File: src/rtl/mips_pkg.sv
// ---------------------------------------------------------------------------
// mips_pkg
//   Shared types and constants for the MIPS data-memory path.
//
//   state_t : arbiter sequencer states (IDLE -> ISSUE -> WAIT).
//   owner_t : which requester owns an access (CPU port C or debug port D).
//   OP_LW / OP_SW : primary opcodes of the two instructions that reach the
//                   data memory through port C.
// ---------------------------------------------------------------------------
package mips_pkg;

    typedef enum logic [1:0] {
        IDLE,
        ISSUE,
        WAIT
    } state_t;

    typedef enum logic {
        OWN_C,
        OWN_D
    } owner_t;

    localparam logic [5:0] OP_LW = 6'b100011;
    localparam logic [5:0] OP_SW = 6'b101011;

endpackage

File: src/rtl/mips_rr_arbiter2.sv
// ---------------------------------------------------------------------------
// mips_rr_arbiter2
//   Two-way combinational pick between port C (bit 0) and port D (bit 1).
//   A lone requester always wins. On contention the port that did not own
//   the previous access wins when rr_en is set; otherwise C wins.
//
//   Ports
//     req        in   [1:0]  {d_req, c_req}
//     last_owner in   owner  owner of the most recent grant
//     rr_en      in   1      1 = round-robin, 0 = fixed priority to C
//     grant      out  [1:0]  one-hot winner, 2'b00 when nothing requests
// ---------------------------------------------------------------------------
module mips_rr_arbiter2
    import mips_pkg::*;
(
    input  logic [1:0] req,
    input  owner_t     last_owner,
    input  logic       rr_en,
    output logic [1:0] grant
);

    always_comb begin
        // NOTE: grant gets a default before the case so every path assigns
        // it; a missing assignment here would infer a latch.
        grant = 2'b00;
        case (req)
            2'b01: grant = 2'b01;
            2'b10: grant = 2'b10;
            2'b11: begin
                if (rr_en && (last_owner == OWN_C)) begin
                    grant = 2'b10;
                end else begin
                    grant = 2'b01;
                end
            end
            default: grant = 2'b00;
        endcase
    end

endmodule

File: src/rtl/mips_dmem_arbiter.sv
// ---------------------------------------------------------------------------
// mips_dmem_arbiter
//   Shares one synchronous-read, single-port data memory between the CPU
//   load/store stage (port C) and the debug/loader port (port D). Each
//   access is sequenced as ISSUE (memory strobe) then WAIT (read data back);
//   the next arbitration happens in WAIT, so back-to-back accesses run at
//   one every two cycles.
//
//   Timing: req sampled at edge N -> gnt + mem_en during cycle N+1
//           -> rvalid/err (and rdata for loads) during cycle N+2.
//
//   Ports
//     clk, rst                   clock, asynchronous active-high reset
//     c_req/c_we/c_addr/c_wdata  CPU command, held until c_gnt
//     c_gnt                      1-cycle pulse, command issued
//     c_rvalid/c_rdata           load data, 1-cycle pulse
//     c_err                      1-cycle pulse, address >= DEPTH
//     d_*                        same set for the debug port
//     mem_en/mem_we/mem_addr/mem_wdata  memory command (valid in ISSUE)
//     mem_rdata                  memory read data, valid the cycle after a read
//     busy                       sequencer not idle
// ---------------------------------------------------------------------------
module mips_dmem_arbiter
    import mips_pkg::*;
#(
    parameter int DATA_W = 32,
    parameter int ADDR_W = 5,
    parameter int DEPTH  = 32,
    parameter int RR_EN  = 1
) (
    input  logic              clk,
    input  logic              rst,

    input  logic              c_req,
    input  logic              c_we,
    input  logic [ADDR_W-1:0] c_addr,
    input  logic [DATA_W-1:0] c_wdata,
    output logic              c_gnt,
    output logic              c_rvalid,
    output logic [DATA_W-1:0] c_rdata,
    output logic              c_err,

    input  logic              d_req,
    input  logic              d_we,
    input  logic [ADDR_W-1:0] d_addr,
    input  logic [DATA_W-1:0] d_wdata,
    output logic              d_gnt,
    output logic              d_rvalid,
    output logic [DATA_W-1:0] d_rdata,
    output logic              d_err,

    output logic              mem_en,
    output logic              mem_we,
    output logic [ADDR_W-1:0] mem_addr,
    output logic [DATA_W-1:0] mem_wdata,
    input  logic [DATA_W-1:0] mem_rdata,

    output logic              busy
);

    // Out-of-range addresses are flagged, never folded back into the array.
    function automatic logic in_range(input logic [ADDR_W-1:0] a);
        return 32'(a) < 32'(DEPTH);
    endfunction

    state_t state_q, state_d;
    owner_t owner_q;
    owner_t last_owner_q;

    logic              cmd_we_q;
    logic              cmd_ok_q;
    logic [ADDR_W-1:0] cmd_addr_q;
    logic [DATA_W-1:0] cmd_wdata_q;

    logic [1:0]        req;
    logic [1:0]        grant;
    owner_t            win_owner;
    logic              win_we;
    logic              win_ok;
    logic [ADDR_W-1:0] win_addr;
    logic [DATA_W-1:0] win_wdata;
    logic              arb_go;

    logic c_gnt_d, d_gnt_d;
    logic c_rvalid_d, d_rvalid_d;
    logic c_err_d, d_err_d;
    logic mem_en_d, mem_we_d;

    assign req = {d_req, c_req};

    mips_rr_arbiter2 u_arb (
        .req        (req),
        .last_owner (last_owner_q),
        .rr_en      (RR_EN != 0),
        .grant      (grant)
    );

    // Winner's command, selected from the one-hot grant.
    always_comb begin
        win_owner = grant[1] ? OWN_D   : OWN_C;
        win_we    = grant[1] ? d_we    : c_we;
        win_addr  = grant[1] ? d_addr  : c_addr;
        win_wdata = grant[1] ? d_wdata : c_wdata;
        win_ok    = in_range(win_addr);
    end

    // Next state and next values of the registered outputs.
    always_comb begin
        state_d    = state_q;
        arb_go     = 1'b0;
        c_gnt_d    = 1'b0;
        d_gnt_d    = 1'b0;
        c_rvalid_d = 1'b0;
        d_rvalid_d = 1'b0;
        c_err_d    = 1'b0;
        d_err_d    = 1'b0;
        mem_en_d   = 1'b0;
        mem_we_d   = 1'b0;

        case (state_q)
            IDLE: begin
                if (|req) begin
                    arb_go  = 1'b1;
                    state_d = ISSUE;
                end
            end
            ISSUE: begin
                // The access is on the memory bus now; its response shows
                // up in WAIT, so the response flags are loaded here.
                state_d    = WAIT;
                c_rvalid_d = (owner_q == OWN_C) && !cmd_we_q;
                d_rvalid_d = (owner_q == OWN_D) && !cmd_we_q;
                c_err_d    = (owner_q == OWN_C) && !cmd_ok_q;
                d_err_d    = (owner_q == OWN_D) && !cmd_ok_q;
            end
            WAIT: begin
                if (|req) begin
                    arb_go  = 1'b1;
                    state_d = ISSUE;
                end else begin
                    state_d = IDLE;
                end
            end
            default: state_d = IDLE;
        endcase

        if (arb_go) begin
            c_gnt_d  = grant[0];
            d_gnt_d  = grant[1];
            mem_en_d = win_ok;
            mem_we_d = win_we && win_ok;
        end
    end

    // State register.
    always_ff @(posedge clk or posedge rst) begin
        // NOTE: sequential state uses non-blocking assignments so every
        // register samples its inputs from before the edge.
        if (rst) begin
            state_q <= IDLE;
        end else begin
            state_q <= state_d;
        end
    end

    // Command capture at the arbitration edge; the requester may change its
    // inputs afterwards without disturbing the access in flight.
    always_ff @(posedge clk or posedge rst) begin
        if (rst) begin
            // NOTE: the command data registers are reset as well because
            // they drive mem_addr/mem_wdata directly, which must read 0 in reset.
            owner_q      <= OWN_C;
            last_owner_q <= OWN_D;
            cmd_we_q     <= 1'b0;
            cmd_ok_q     <= 1'b0;
            cmd_addr_q   <= '0;
            cmd_wdata_q  <= '0;
        end else if (arb_go) begin
            owner_q      <= win_owner;
            last_owner_q <= win_owner;
            cmd_we_q     <= win_we;
            cmd_ok_q     <= win_ok;
            cmd_addr_q   <= win_addr;
            cmd_wdata_q  <= win_wdata;
        end
    end

    // Registered strobes.
    always_ff @(posedge clk or posedge rst) begin
        if (rst) begin
            c_gnt    <= 1'b0;
            d_gnt    <= 1'b0;
            c_rvalid <= 1'b0;
            d_rvalid <= 1'b0;
            c_err    <= 1'b0;
            d_err    <= 1'b0;
            mem_en   <= 1'b0;
            mem_we   <= 1'b0;
            busy     <= 1'b0;
        end else begin
            c_gnt    <= c_gnt_d;
            d_gnt    <= d_gnt_d;
            c_rvalid <= c_rvalid_d;
            d_rvalid <= d_rvalid_d;
            c_err    <= c_err_d;
            d_err    <= d_err_d;
            mem_en   <= mem_en_d;
            mem_we   <= mem_we_d;
            busy     <= (state_d != IDLE);
        end
    end

    assign mem_addr  = cmd_addr_q;
    assign mem_wdata = cmd_wdata_q;

    // The memory returns data one cycle after the strobe, so read data is
    // steered from mem_rdata in WAIT rather than registered again. Error
    // responses return zero.
    assign c_rdata = (c_rvalid && !c_err) ? mem_rdata : '0;
    assign d_rdata = (d_rvalid && !d_err) ? mem_rdata : '0;

endmodule
File: config.mk
export PLATFORM = asap7
export DESIGN_NAME = mips_dmem_arbiter
export DESIGN_NICKNAME = d
export VERILOG_FILES = /design/src/rtl/mips_pkg.sv /design/src/rtl/mips_rr_arbiter2.sv /design/src/rtl/mips_dmem_arbiter.sv
export SDC_FILE = /design/constraint.sdc
export NUM_CORES = 1
export LEC_CHECK = 0
export BUFFER_PORTS_ARGS = -buffer_cell BUFx3_ASAP7_75t_R
export CORE_MARGIN = 0.5
export CORE_UTILIZATION = 38
export CORNER = WC
export CTS_BUF_LIST = BUFx4_ASAP7_75t_R BUFx8_ASAP7_75t_R BUFx16f_ASAP7_75t_R
export DETAILED_ROUTE_END_ITERATION = 8
export PLACE_DENSITY = 0.8
export SYNTH_ARGS = -nofsm -noshare
export SYNTH_HDL_FRONTEND = slang
export SYNTH_SLANG_ARGS = --single-unit
File: constraint.sdc
# times in ps, capacitances in fF
create_clock -name clk -period 318 [get_ports clk]
set_input_delay 15.9 -clock clk [delete_from_list [all_inputs] [get_ports clk]]
set_output_delay 15.9 -clock clk [all_outputs]
set_load 2 [all_outputs]
==> impl_results.rst, run 1 <==
.. list-table::
   :header-rows: 1

   * - Metric
     - Value
   * - Routed Wire Length
     - 1440 microns
   * - Switching share of total power
     - 33.0%
   * - Die Y-Extent
     - 10.9 microns
   * - Tightest slew margin relative to the limit
     - 54.6%
   * - GRT Util Overall
     - 13.3%
   * - TritonCTS Buffers
     - 5
   * - Effective utilization at floorplan
     - 39.1%
   * - Count of endpoints failing hold in the final timing report
     - 0
   * - # H-tree levels
     - 2
   * - Setup fix buffers added after clock tree synthesis
     - 0
   * - Relative contribution of the clock network to total power
     - 16.5%
   * - Run status
     - finished, violations left
   * - Post-synthesis instance total
     - 245
   * - Fraction of the cycle the final worst path needs
     - 108%
   * - Max-cap violations
     - 0
   * - Peak supply drop
     - 3.27 mV
   * - Power density normalized to cell area
     - 6850 mW/mm^2
   * - Data arrival at the endpoint of the critical path
     - 326 ps
   * - CP required
     - 302 ps
   * - Switch Pwr
     - 0.165 mW
   * - Boundary pin count
     - 222
   * - Layout cell share with drive strength beyond 1
     - 66.4%
   * - Filler Cells Inserted
     - 391
   * - Synthesized area per cell
     - 0.153 sq um
   * - CTS Buffer Depth
     - 2
   * - Flip-flop count of the largest register, all copies and words added
     - 32
   * - Count of unique library cells instantiated by Yosys
     - 16
   * - Routed length on M3
     - 745 microns
   * - Wire length of the first global-routing pass
     - 2070 microns
   * - Via count of the first global-routing pass
     - 4334
   * - Library cell used as clock root buffer
     - BUFx4_ASAP7_75t_R
   * - Final instance area
     - 73.1 sq um
   * - CTS tree
     - done
   * - DRC violation total after the first TritonRoute iteration
     - 80
   * - Startpoint-to-endpoint class of the critical path
     - reg -> out
   * - Max layer used
     - M5
   * - Setup violators final
     - 64
   * - Unrepaired setup endpoints after global routing
     - yes
   * - Final non-filler cell total
     - 739
   * - Portion of total power attributed to sequential cells
     - 34.2%
   * - Total vias in the final route
     - 4540
   * - Net count of the finished layout
     - 778
   * - Final standard cell utilization of the core
     - 76.6%
   * - Via count normalized by instance count
     - 6.14
   * - Failing checks
     - setup timing
   * - Clock Skews
     - 6.13 ps
   * - Clk sinks
     - 51
   * - FP Rows
     - 36
   * - TritonRoute pass-1 iters
     - 4
   * - Area Overhead vs Synth
     - 95.7%
   * - Wire length the detailed router placed on M2
     - 395 microns
   * - Flops & latches, synth
     - 51
   * - Maximum fanout along the worst path
     - 16
   * - Number of diodes
     - 0
   * - Post-synthesis instance area
     - 37.4 sq um
   * - Achievable frequency
     - 2920 MHz
   * - Final Max Tran Viols
     - 0
   * - Sum of M4 wire segment lengths after detailed routing
     - 235 microns
   * - Number of cells after detailed placement
     - 574
   * - Estimated wirelength of the detail-placed design
     - 808 microns
   * - Number of nets still failing antenna checks after routing
     - 0
   * - Worst slack at placement
     - 19.2 ps
   * - CP Launch Type
     - register
   * - Tightest Hold Check Type
     - in -> async
   * - Last weighted congestion value of the routability-driven placer
     - 0.569
   * - Core Region
     - 95.5 sq um
   * - Clock Latency Late Sink
     - 83 ps
   * - Leakage power figure
     - 957 nW
   * - GRT Residual Overflow
     - 0
   * - Reg clk slew, reported paths
     - 44 ps
   * - Count of port buffers added during placement
     - 221
   * - Overall power of the completed layout
     - 0.501 mW
   * - Routed length per instance
     - 1.95 microns
   * - Worst Tran Pin Value
     - 145 ps
   * - Most common cell after layout, fill and taps aside
     - BUFx3_ASAP7_75t_R
   * - Int Pwr
     - 0.335 mW
   * - Commonest cells after routing, fill and taps aside
     - 223 x BUFx3_ASAP7_75t_R, 154 x BUFx2_ASAP7_75t_R, 68 x AND3x1_ASAP7_75t_R, 51 x DFFASRHQNx1_ASAP7_75t_R, 51 x TIEHIx1_ASAP7_75t_R
   * - Setup crit end kind
     - output port
   * - Area of the die
     - 119 sq um
   * - Combinational share of power
     - 49.3%
   * - Largest net degree at the start of global routing
     - 43
   * - Post-layout min period
     - 342 ps
   * - Horizontal die dimension
     - 10.9 microns
   * - Post-placement cell area
     - 60.1 sq um
   * - Post-route DRC
     - 0
   * - Post-synthesis sequential area ratio
     - 51.7%
   * - Minimum setup slack in the final design
     - -24.1 ps
   * - Number of warnings issued by yosys
     - 1
[worst max-delay path: stages, from the launching register on]
cell and delay, ps:
DFFASRHQNx1_ASAP7_75t_R 99, INVx2_ASAP7_75t_R 28, BUFx6f_ASAP7_75t_R 41, AND3x1_ASAP7_75t_R 43, BUFx3_ASAP7_75t_R 31
[path summary, 6_finish.rpt]
path                       startpoint            end  slack (ps)  cells past startpoint
max in group asynchronous         rst  mem_wdata[15]         178                      5
min reg2reg                  cmd_ok_q       cmd_ok_q          86                      1
max reg2reg                    mem_en    mem_addr[3]           5                      3
max                          c_rvalid     c_rdata[0]         -24                      4
min                               rst    mem_addr[1]          11                      4
min in group clk                 d_we         mem_we          12                      4
[cell type report]
cell class                 instances  area (sq um)  share of cell area, %
tie                               51          2.23                   3.05
inverter                          53          2.38                   3.25
timing repair buffer             389          32.7                   44.7
clock buffer                       7         0.787                   1.08
clock inverter                     1         0.102                  0.140
tap                               72          2.10                   2.87
multi-input combinational        115          13.5                   18.5
sequential                        51          19.3                   26.4
[power by group through the flow]
stage	Sequential [mW]	Clock [mW]	Combinational, mW
final	0.171	0.0827	0.247
after global routing	0.172	0.0861	0.255
after CTS	0.170	0.0822	0.232
after detailed placement	0.174	0	0.208
after global placement	0.173	0	0.207
after floorplan	0.172	0	0.117
[kinds of logic after synthesis]
family,count (synthesis),share of synthesized area (%)
buf+inv,78,12.1
other cells,1,0.117
compound gates,45,19.7
flops,51,51.7
simple gates,70,16.4
[synthesized netlist by cell type]
cell type / instances / area share, %
BUFx4f_ASAP7_75t_R: 3 / 0.94
BUFx6f_ASAP7_75t_R: 2 / 0.78
TIEHIx1_ASAP7_75t_R: 1 / 0.12
INVx2_ASAP7_75t_R: 1 / 0.16
OA211x2_ASAP7_75t_R: 2 / 0.62
AND3x1_ASAP7_75t_R: 68 / 16
INVx1_ASAP7_75t_R: 52 / 6.1
AO222x2_ASAP7_75t_R: 38 / 18
AO22x1_ASAP7_75t_R: 1 / 0.35
BUFx2_ASAP7_75t_R: 15 / 2.9
AO21x1_ASAP7_75t_R: 3 / 0.70
BUFx3_ASAP7_75t_R: 5 / 1.2
NAND2x1_ASAP7_75t_R: 1 / 0.23
AO21x2_ASAP7_75t_R: 1 / 0.27
DFFASRHQNx1_ASAP7_75t_R: 51 / 52
AND2x2_ASAP7_75t_R: 1 / 0.23
[layer usage]
layer | global-route usage [%] | vias up
M1 | - | 1676
M2 | 26.2 | 2235
M3 | 27.9 | 531
M4 | 6.26 | 98
M5 | 4.58 | 0
M6 | 0 | 0
M7 | 0 | -
[metrics by stage]
step / TNS (ps) / hold WS, ps
3_3_place_gp: 0 / 50.2
6_report: -1050 / 11.2
4_1_cts: -976 / -33.2
2_1_floorplan: 0 / 25.3
5_1_grt: -1615 / 9.84
3_5_place_dp: 0 / 51.4
[what timing repair did]
action,in CTS,in global routing
gates resized for setup,20,6
cloned,2,1
endpoints found under the hold margin,59,18
hold buffers,118,36
endpoints found under the setup margin,67,66
pin swaps,5,9
No activity file was read; power rests on OpenSTA's default activity.
==> run 2: changes to the inputs <==
- CORE_UTILIZATION: 38 -> 41
- PLACE_DENSITY: 0.8 -> 0.81
- SYNTH_HIERARCHICAL: default -> 1
- SYNTH_MINIMUM_KEEP_SIZE: default -> 0
- TNS_END_PERCENT: default -> 30
==> impl_results.rst, run 2 <==
.. list-table::
   :header-rows: 1

   * - Metric
     - Value
   * - Estimated wirelength of the detail-placed design
     - 925 microns
   * - # H-tree levels
     - 2
   * - Die Y-Extent
     - 11.5 microns
   * - Total vias in the final route
     - 4772
   * - Worst Tran Pin Value
     - 130 ps
   * - Number of warnings issued by yosys
     - 33
   * - Tightest Hold Check Type
     - in -> async
   * - CP required
     - 371 ps
   * - Number of nets still failing antenna checks after routing
     - 0
   * - FP Rows
     - 38
   * - Library cell with the highest instance count after synthesis
     - INVx1_ASAP7_75t_R
   * - Maximum fanout along the worst path
     - 6
   * - GRT Residual Overflow
     - 0
   * - Net count of the finished layout
     - 832
   * - Startpoint-to-endpoint class of the critical path
     - reg -> reg
   * - Final-layout worst hold slack
     - 5.67 ps
   * - Filler Cells Inserted
     - 539
   * - GRT Util Overall
     - 11.7%
   * - Post-synthesis instance area
     - 45.2 sq um
   * - Reg clk slew, reported paths
     - 40 ps
   * - Data arrival at the endpoint of the critical path
     - 423 ps
   * - Setup crit end kind
     - register
   * - Count of port buffers added during placement
     - 221
   * - Wire length of the first global-routing pass
     - 2070 microns
   * - CP Launch Type
     - register
   * - Top_reg_cell synth
     - DFFASRHQNx1_ASAP7_75t_R
   * - Most common cell after layout, fill and taps aside
     - BUFx3_ASAP7_75t_R
   * - Peak supply drop
     - 2.79 mV
   * - Flip-flop and latch area
     - 19.3 sq um
   * - Minimum setup slack in the final design
     - -52.1 ps
   * - Fraction of the cycle the final worst path needs
     - 116%
   * - DRC violation total after the first TritonRoute iteration
     - 96
   * - Power density normalized to cell area
     - 6310 mW/mm^2
   * - Unrepaired setup endpoints after global routing
     - yes
   * - Asr flop ratio synth
     - 100%
   * - Commonest cells post-synth
     - 87 x INVx1_ASAP7_75t_R, 68 x AND3x1_ASAP7_75t_R, 51 x DFFASRHQNx1_ASAP7_75t_R
   * - Flops & latches, synth
     - 51
   * - Routed Wire Length
     - 1310 microns
   * - Library cell with the largest summed area after synthesis
     - DFFASRHQNx1_ASAP7_75t_R
   * - Post-layout min period
     - 370 ps
   * - Leakage power figure
     - 973 nW
   * - Last weighted congestion value of the routability-driven placer
     - 0.549
   * - Boundary pin count
     - 222
   * - Layout cell share with drive strength beyond 1
     - 53.9%
   * - Post-synthesis instance total
     - 368
   * - Final Max Tran Viols
     - 0
   * - Run status
     - finished, violations left
   * - Achievable frequency
     - 2700 MHz
   * - Horizontal die dimension
     - 11.5 microns
   * - Library cell used as clock root buffer
     - BUFx4_ASAP7_75t_R
   * - Number of diodes
     - 0
   * - Count of unique library cells instantiated by Yosys
     - 18
   * - TritonCTS Buffers
     - 5
   * - TritonRoute pass-1 iters
     - 4
   * - Clock Latency Late Sink
     - 82 ps
   * - Post-synthesis sequential area ratio
     - 42.8%
   * - Core Region
     - 107 sq um
   * - Clk sinks
     - 51
   * - Area Overhead vs Synth
     - 69.5%
   * - Clock Skews
     - 4.83 ps
   * - CTS tree
     - done
   * - Max-cap violations
     - 0
   * - Top post-synthesis cells by area
     - DFFASRHQNx1_ASAP7_75t_R 43%, AND3x1_ASAP7_75t_R 13%, AOI21x1_ASAP7_75t_R 10%
   * - CTS Buffer Depth
     - 2
   * - Post-route DRC
     - 0
   * - Area of the die
     - 132 sq um
   * - Via count normalized by instance count
     - 5.99
   * - Tightest slew margin relative to the limit
     - 59.2%
   * - Commonest cells after routing, fill and taps aside
     - 226 x BUFx3_ASAP7_75t_R, 84 x INVx1_ASAP7_75t_R, 81 x BUFx2_ASAP7_75t_R, 68 x AND3x1_ASAP7_75t_R, 52 x TIEHIx1_ASAP7_75t_R
   * - Synthesized area per cell
     - 0.123 sq um
   * - Setup violators final
     - 105
   * - Flip-flop count of the largest register, all copies and words added
     - 32
   * - Via count of the first global-routing pass
     - 4668
   * - Count of endpoints failing hold in the final timing report
     - 0
   * - Area share of the largest cell type after synthesis
     - 42.8%
   * - Worst slack at placement
     - -56.7 ps
   * - Routed length per instance
     - 1.64 microns
   * - Failing checks
     - setup timing
   * - Largest net degree at the start of global routing
     - 40
   * - Effective utilization at floorplan
     - 42.2%
   * - Area occupied by multi-input gates
     - 20.1 sq um
-- run 2: final timing paths --
kind | to | slack [ps] | from | cells after the start
max | mem_wdata[4] | -52 | last_owner_q | 7
min | mem_wdata[26] | 6 | rst | 4
max reg2reg | mem_wdata[4] | -52 | last_owner_q | 7
min reg2reg | mem_wdata[12] | 83 | mem_wdata[12] | 1
max in group asynchronous | mem_wdata[24] | 194 | rst | 5
min in group clk | mem_addr[3] | 6 | c_addr[3] | 5
-- run 2: cell type report --
type	count	area share [%]
repair buffers	322	36.5
multi-input cells	198	26.2
inverters	90	5.26
tie cells	52	2.97
well taps	76	2.89
clock buffers	6	0.895
flip-flops and latches	51	25.2
clock inverters	1	0.0762
-- run 2: power breakdown --
group	internal [mW]	switching, mW	total, mW
clock	0.0313	0.0439	0.0752
combinational	0.119	0.102	0.222
sequential	0.165	0.0212	0.186
-- run 2: cells by family after synthesis --
kind of cell | synth area share, %
AO/OA/AOI/OAI | 20.7
flip-flops | 42.8
buffers and inverters | 13.8
other | 0.0968
AND/OR/NAND/NOR | 22.6
-- run 2: critical path, stage by stage (launching register included) --
cell and delay (ps):
DFFASRHQNx1_ASAP7_75t_R 93, INVx1_ASAP7_75t_R 21, OA21x2_ASAP7_75t_R 49, NOR2x2_ASAP7_75t_R 37, BUFx4f_ASAP7_75t_R 46, NAND2x1_ASAP7_75t_R 15, OA211x2_ASAP7_75t_R 56, AOI21x1_ASAP7_75t_R 21
-- run 2: repair_timing --
item / CTS / global route
cloned: 2 / 4
gates resized for setup: 14 / 19
pin swaps: 65 / 27
endpoints found under the hold margin: 55 / 0
setup buffers: 0 / 1
hold buffers: 77 / 0
endpoints found under the setup margin: 106 / 106
-- run 2: routing by layer --
metal	part of all wire, %	up-vias	track usage [%]	wire, microns
M5	4.9	0	3.53	64
M2	31	2429	23.8	409
M3	50	424	24.7	654
M7	0	-	0	0
M1	-	1822	-	-
M4	14	97	5.48	178
M6	0	0	0	0
-- run 2: metrics by stage --
step,instances,total power [mW],setup TNS (ps),utilization (%),instance area [sq um]
CTS,791,0.479,-2636,70.6,75.5
global route,796,0.500,-3732,71.6,76.6
finish,796,0.484,-2522,71.6,76.6
floorplan,419,0.300,-1868,-,47.7
global placement,705,0.388,-1888,64.2,68.6
detailed placement,705,0.390,-2106,64.2,68.6
==> run 3: changes to the inputs <==
- BUFFER_PORTS_ARGS: -buffer_cell BUFx3_ASAP7_75t_R -> default
- CORE_UTILIZATION: 41 -> 57
- DONT_BUFFER_PORTS: default -> 1
- PLACE_DENSITY: 0.81 -> 0.8
==> impl_results.rst, run 3 (synthesis results as in run 2) <==
.. list-table::
   :header-rows: 1

   * - Metric
     - Value
   * - Core Region
     - 76.5 sq um
   * - Routed length on M3
     - 715 microns
   * - Origin of the critical flop-to-flop path
     - last_owner_q
   * - Number of nets still failing antenna checks after routing
     - 0
   * - GRT Residual Overflow
     - 0
   * - Filler Cells Inserted
     - 262
   * - Worst reg-to-reg setup slack
     - -68 ps
   * - DRC violation total after the first TritonRoute iteration
     - 85
   * - Max-cap violations
     - 0
   * - Clk sinks
     - 51
   * - Number of diodes
     - 0
   * - CTS Buffer Depth
     - 2
   * - Die Y-Extent
     - 9.90 microns
   * - Critical Path Source
     - last_owner_q
   * - CP required
     - 373 ps
   * - TritonCTS Buffers
     - 5
   * - Number of cells after detailed placement
     - 469
   * - Failing checks
     - setup timing
   * - # H-tree levels
     - 2
   * - Overall power of the completed layout
     - 0.429 mW
   * - Leakage power figure
     - 660 nW
   * - Library cell used as clock root buffer
     - BUFx4_ASAP7_75t_R
   * - Flip-flop count of the largest register, all copies and words added
     - 32
   * - Count of endpoints failing hold in the final timing report
     - 0
   * - CP max stage cell
     - DFFASRHQNx1_ASAP7_75t_R
   * - Total vias in the final route
     - 4386
   * - CTS tree
     - done
   * - Final Max Tran Viols
     - 0
   * - Tightest slew margin relative to the limit
     - 48.5%
   * - Worst setup endpoint
     - mem_wdata[8]
   * - Estimated wirelength of the detail-placed design
     - 705 microns
   * - Via count of the first global-routing pass
     - 3968
   * - Unrepaired setup endpoints after global routing
     - yes
   * - Peak supply drop
     - 2.81 mV
   * - Wire length the detailed router placed on M2
     - 306 microns
   * - Final non-filler cell total
     - 641
   * - Fraction of the cycle the final worst path needs
     - 121%
   * - Final standard cell utilization of the core
     - 82.9%
   * - Final-layout worst hold slack
     - 3.69 ps
   * - Boundary pin count
     - 222
   * - Reg clk slew, reported paths
     - 45 ps
   * - Layout cell share with drive strength beyond 1
     - 51.6%
   * - TritonRoute pass-1 iters
     - 4
   * - Routed Wire Length
     - 1310 microns
   * - Startpoint-to-endpoint class of the critical path
     - reg -> reg
   * - Most common cell after layout, fill and taps aside
     - BUFx2_ASAP7_75t_R
   * - Net count of the finished layout
     - 688
   * - CP Launch Type
     - register
   * - Run status
     - finished, violations left
   * - Stage delay of the slowest cell on the critical path
     - 97 ps
   * - Worst slack at placement
     - -63.7 ps
   * - Last weighted congestion value of the routability-driven placer
     - 0.569
   * - Post-layout min period
     - 386 ps
   * - Worst Tran Pin Value
     - 165 ps
   * - Routed length per instance
     - 2.05 microns
   * - Clock Skews
     - 6.51 ps
   * - Count of port buffers added during placement
     - 0
   * - Capturing point of the worst reg2reg path
     - mem_wdata[8]
   * - FP Rows
     - 32
   * - Critical path, cell by cell
     - INVx1, OA21x2, NOR2x2, BUFx3, NAND2x1, OA211x2, AOI21x1
   * - Effective utilization at floorplan
     - 59.0%
   * - Setup crit end kind
     - register
   * - Setup fix buffers added after clock tree synthesis
     - 0
   * - Clock Latency Late Sink
     - 85 ps
   * - Area Overhead vs Synth
     - 40.3%
   * - Maximum fanout along the worst path
     - 5
   * - GRT Util Overall
     - 14.0%
   * - Horizontal die dimension
     - 9.90 microns
   * - Post-route DRC
     - 0
   * - Minimum setup slack in the final design
     - -67.6 ps
   * - Setup violators final
     - 103
   * - Commonest cells after routing, fill and taps aside
     - 162 x BUFx2_ASAP7_75t_R, 86 x INVx1_ASAP7_75t_R, 52 x AND3x2_ASAP7_75t_R, 52 x TIEHIx1_ASAP7_75t_R, 51 x DFFASRHQNx1_ASAP7_75t_R
   * - Power density normalized to cell area
     - 6760 mW/mm^2
   * - Area of the die
     - 98.0 sq um
   * - Tightest Hold Check Type
     - in -> reg
   * - Sum of M4 wire segment lengths after detailed routing
     - 190 microns
   * - Largest net degree at the start of global routing
     - 43
   * - Path depth of the worst reg2reg path
     - 7
   * - Wire length of the first global-routing pass
     - 1780 microns
   * - Achievable frequency
     - 2590 MHz
   * - Via count normalized by instance count
     - 6.84
   * - Data arrival at the endpoint of the critical path
     - 440 ps
## run 3: changes by cell type in the layout (fill, tap and decap cells not counted), moves of 3 or more
cell,delta
BUFx2_ASAP7_75t_R,+81
INVx2_ASAP7_75t_R,-3
AND3x2_ASAP7_75t_R,+52
BUFx6f_ASAP7_75t_R,-4
BUFx3_ASAP7_75t_R,-221
AND3x1_ASAP7_75t_R,-54
## run 3: report_power, final
part / total (mW) / switching (mW) / internal [mW]
sequential: 0.187 / 0.0224 / 0.164
combinational: 0.163 / 0.0924 / 0.0702
clock: 0.0787 / 0.0487 / 0.0300
total: 0.429 / 0.163 / 0.265
## run 3: worst min-delay path by stage
stage	startpoint	end	slack, ps	cells after the start
6_report	c_wdata[10]	mem_wdata[10]	4	5
5_1_grt	c_wdata[10]	mem_wdata[10]	3	5
4_1_cts	d_wdata[3]	mem_wdata[3]	-44	3
3_5_place_dp	rst	owner_q	6	1
3_3_place_gp	rst	owner_q	7	1
2_1_floorplan	c_req	c_gnt	50	2
## run 3: timing repair
item,in CTS,in global routing
cloned,6,0
setup endpoints to repair,106,105
hold buffers,101,57
hold endpoints to repair,92,39
resized for setup,65,22
pin swaps,12,12
## run 3: metal layers
metal	GRT usage, %	up-vias	share of wire, %
M1	-	1535	-
M2	24.7	2210	23
M3	32.4	508	54
M4	5.26	131	14
M5	5.77	2	7.5
M6	0	0	0
M7	0	-	0
## run 3: layout make-up
cell class	instances	area (sq um)	area share, %
Multi-Input combinational cell	198	21.1	33.3
Sequential cell	51	19.3	30.5
Tie cell	52	2.27	3.59
Tap cell	64	1.87	2.94
Clock buffer	6	0.612	0.966
Inverter	90	3.99	6.30
Timing Repair Buffer	178	14.0	22.1
Clock inverter	2	0.204	0.322
## run 3: stage by stage
stage | setup TNS [ps] | area (sq um)
floorplan | -1868 | 47.7
global placement | -1855 | 48.5
detailed placement | -2319 | 48.5
CTS | -2148 | 58.6
global route | -3537 | 63.4
finish | -2671 | 63.4
## run 3: worst max-delay path: cells and delay by family, from the launching register on
| kind | cells | cell delay (ps) |
|---|---|---|
| AOI/OAI and AO/OA | 3 | 129 |
| DFF | 1 | 97 |
| and+or+nand+nor | 2 | 56 |
| buffers and inverters | 2 | 71 |
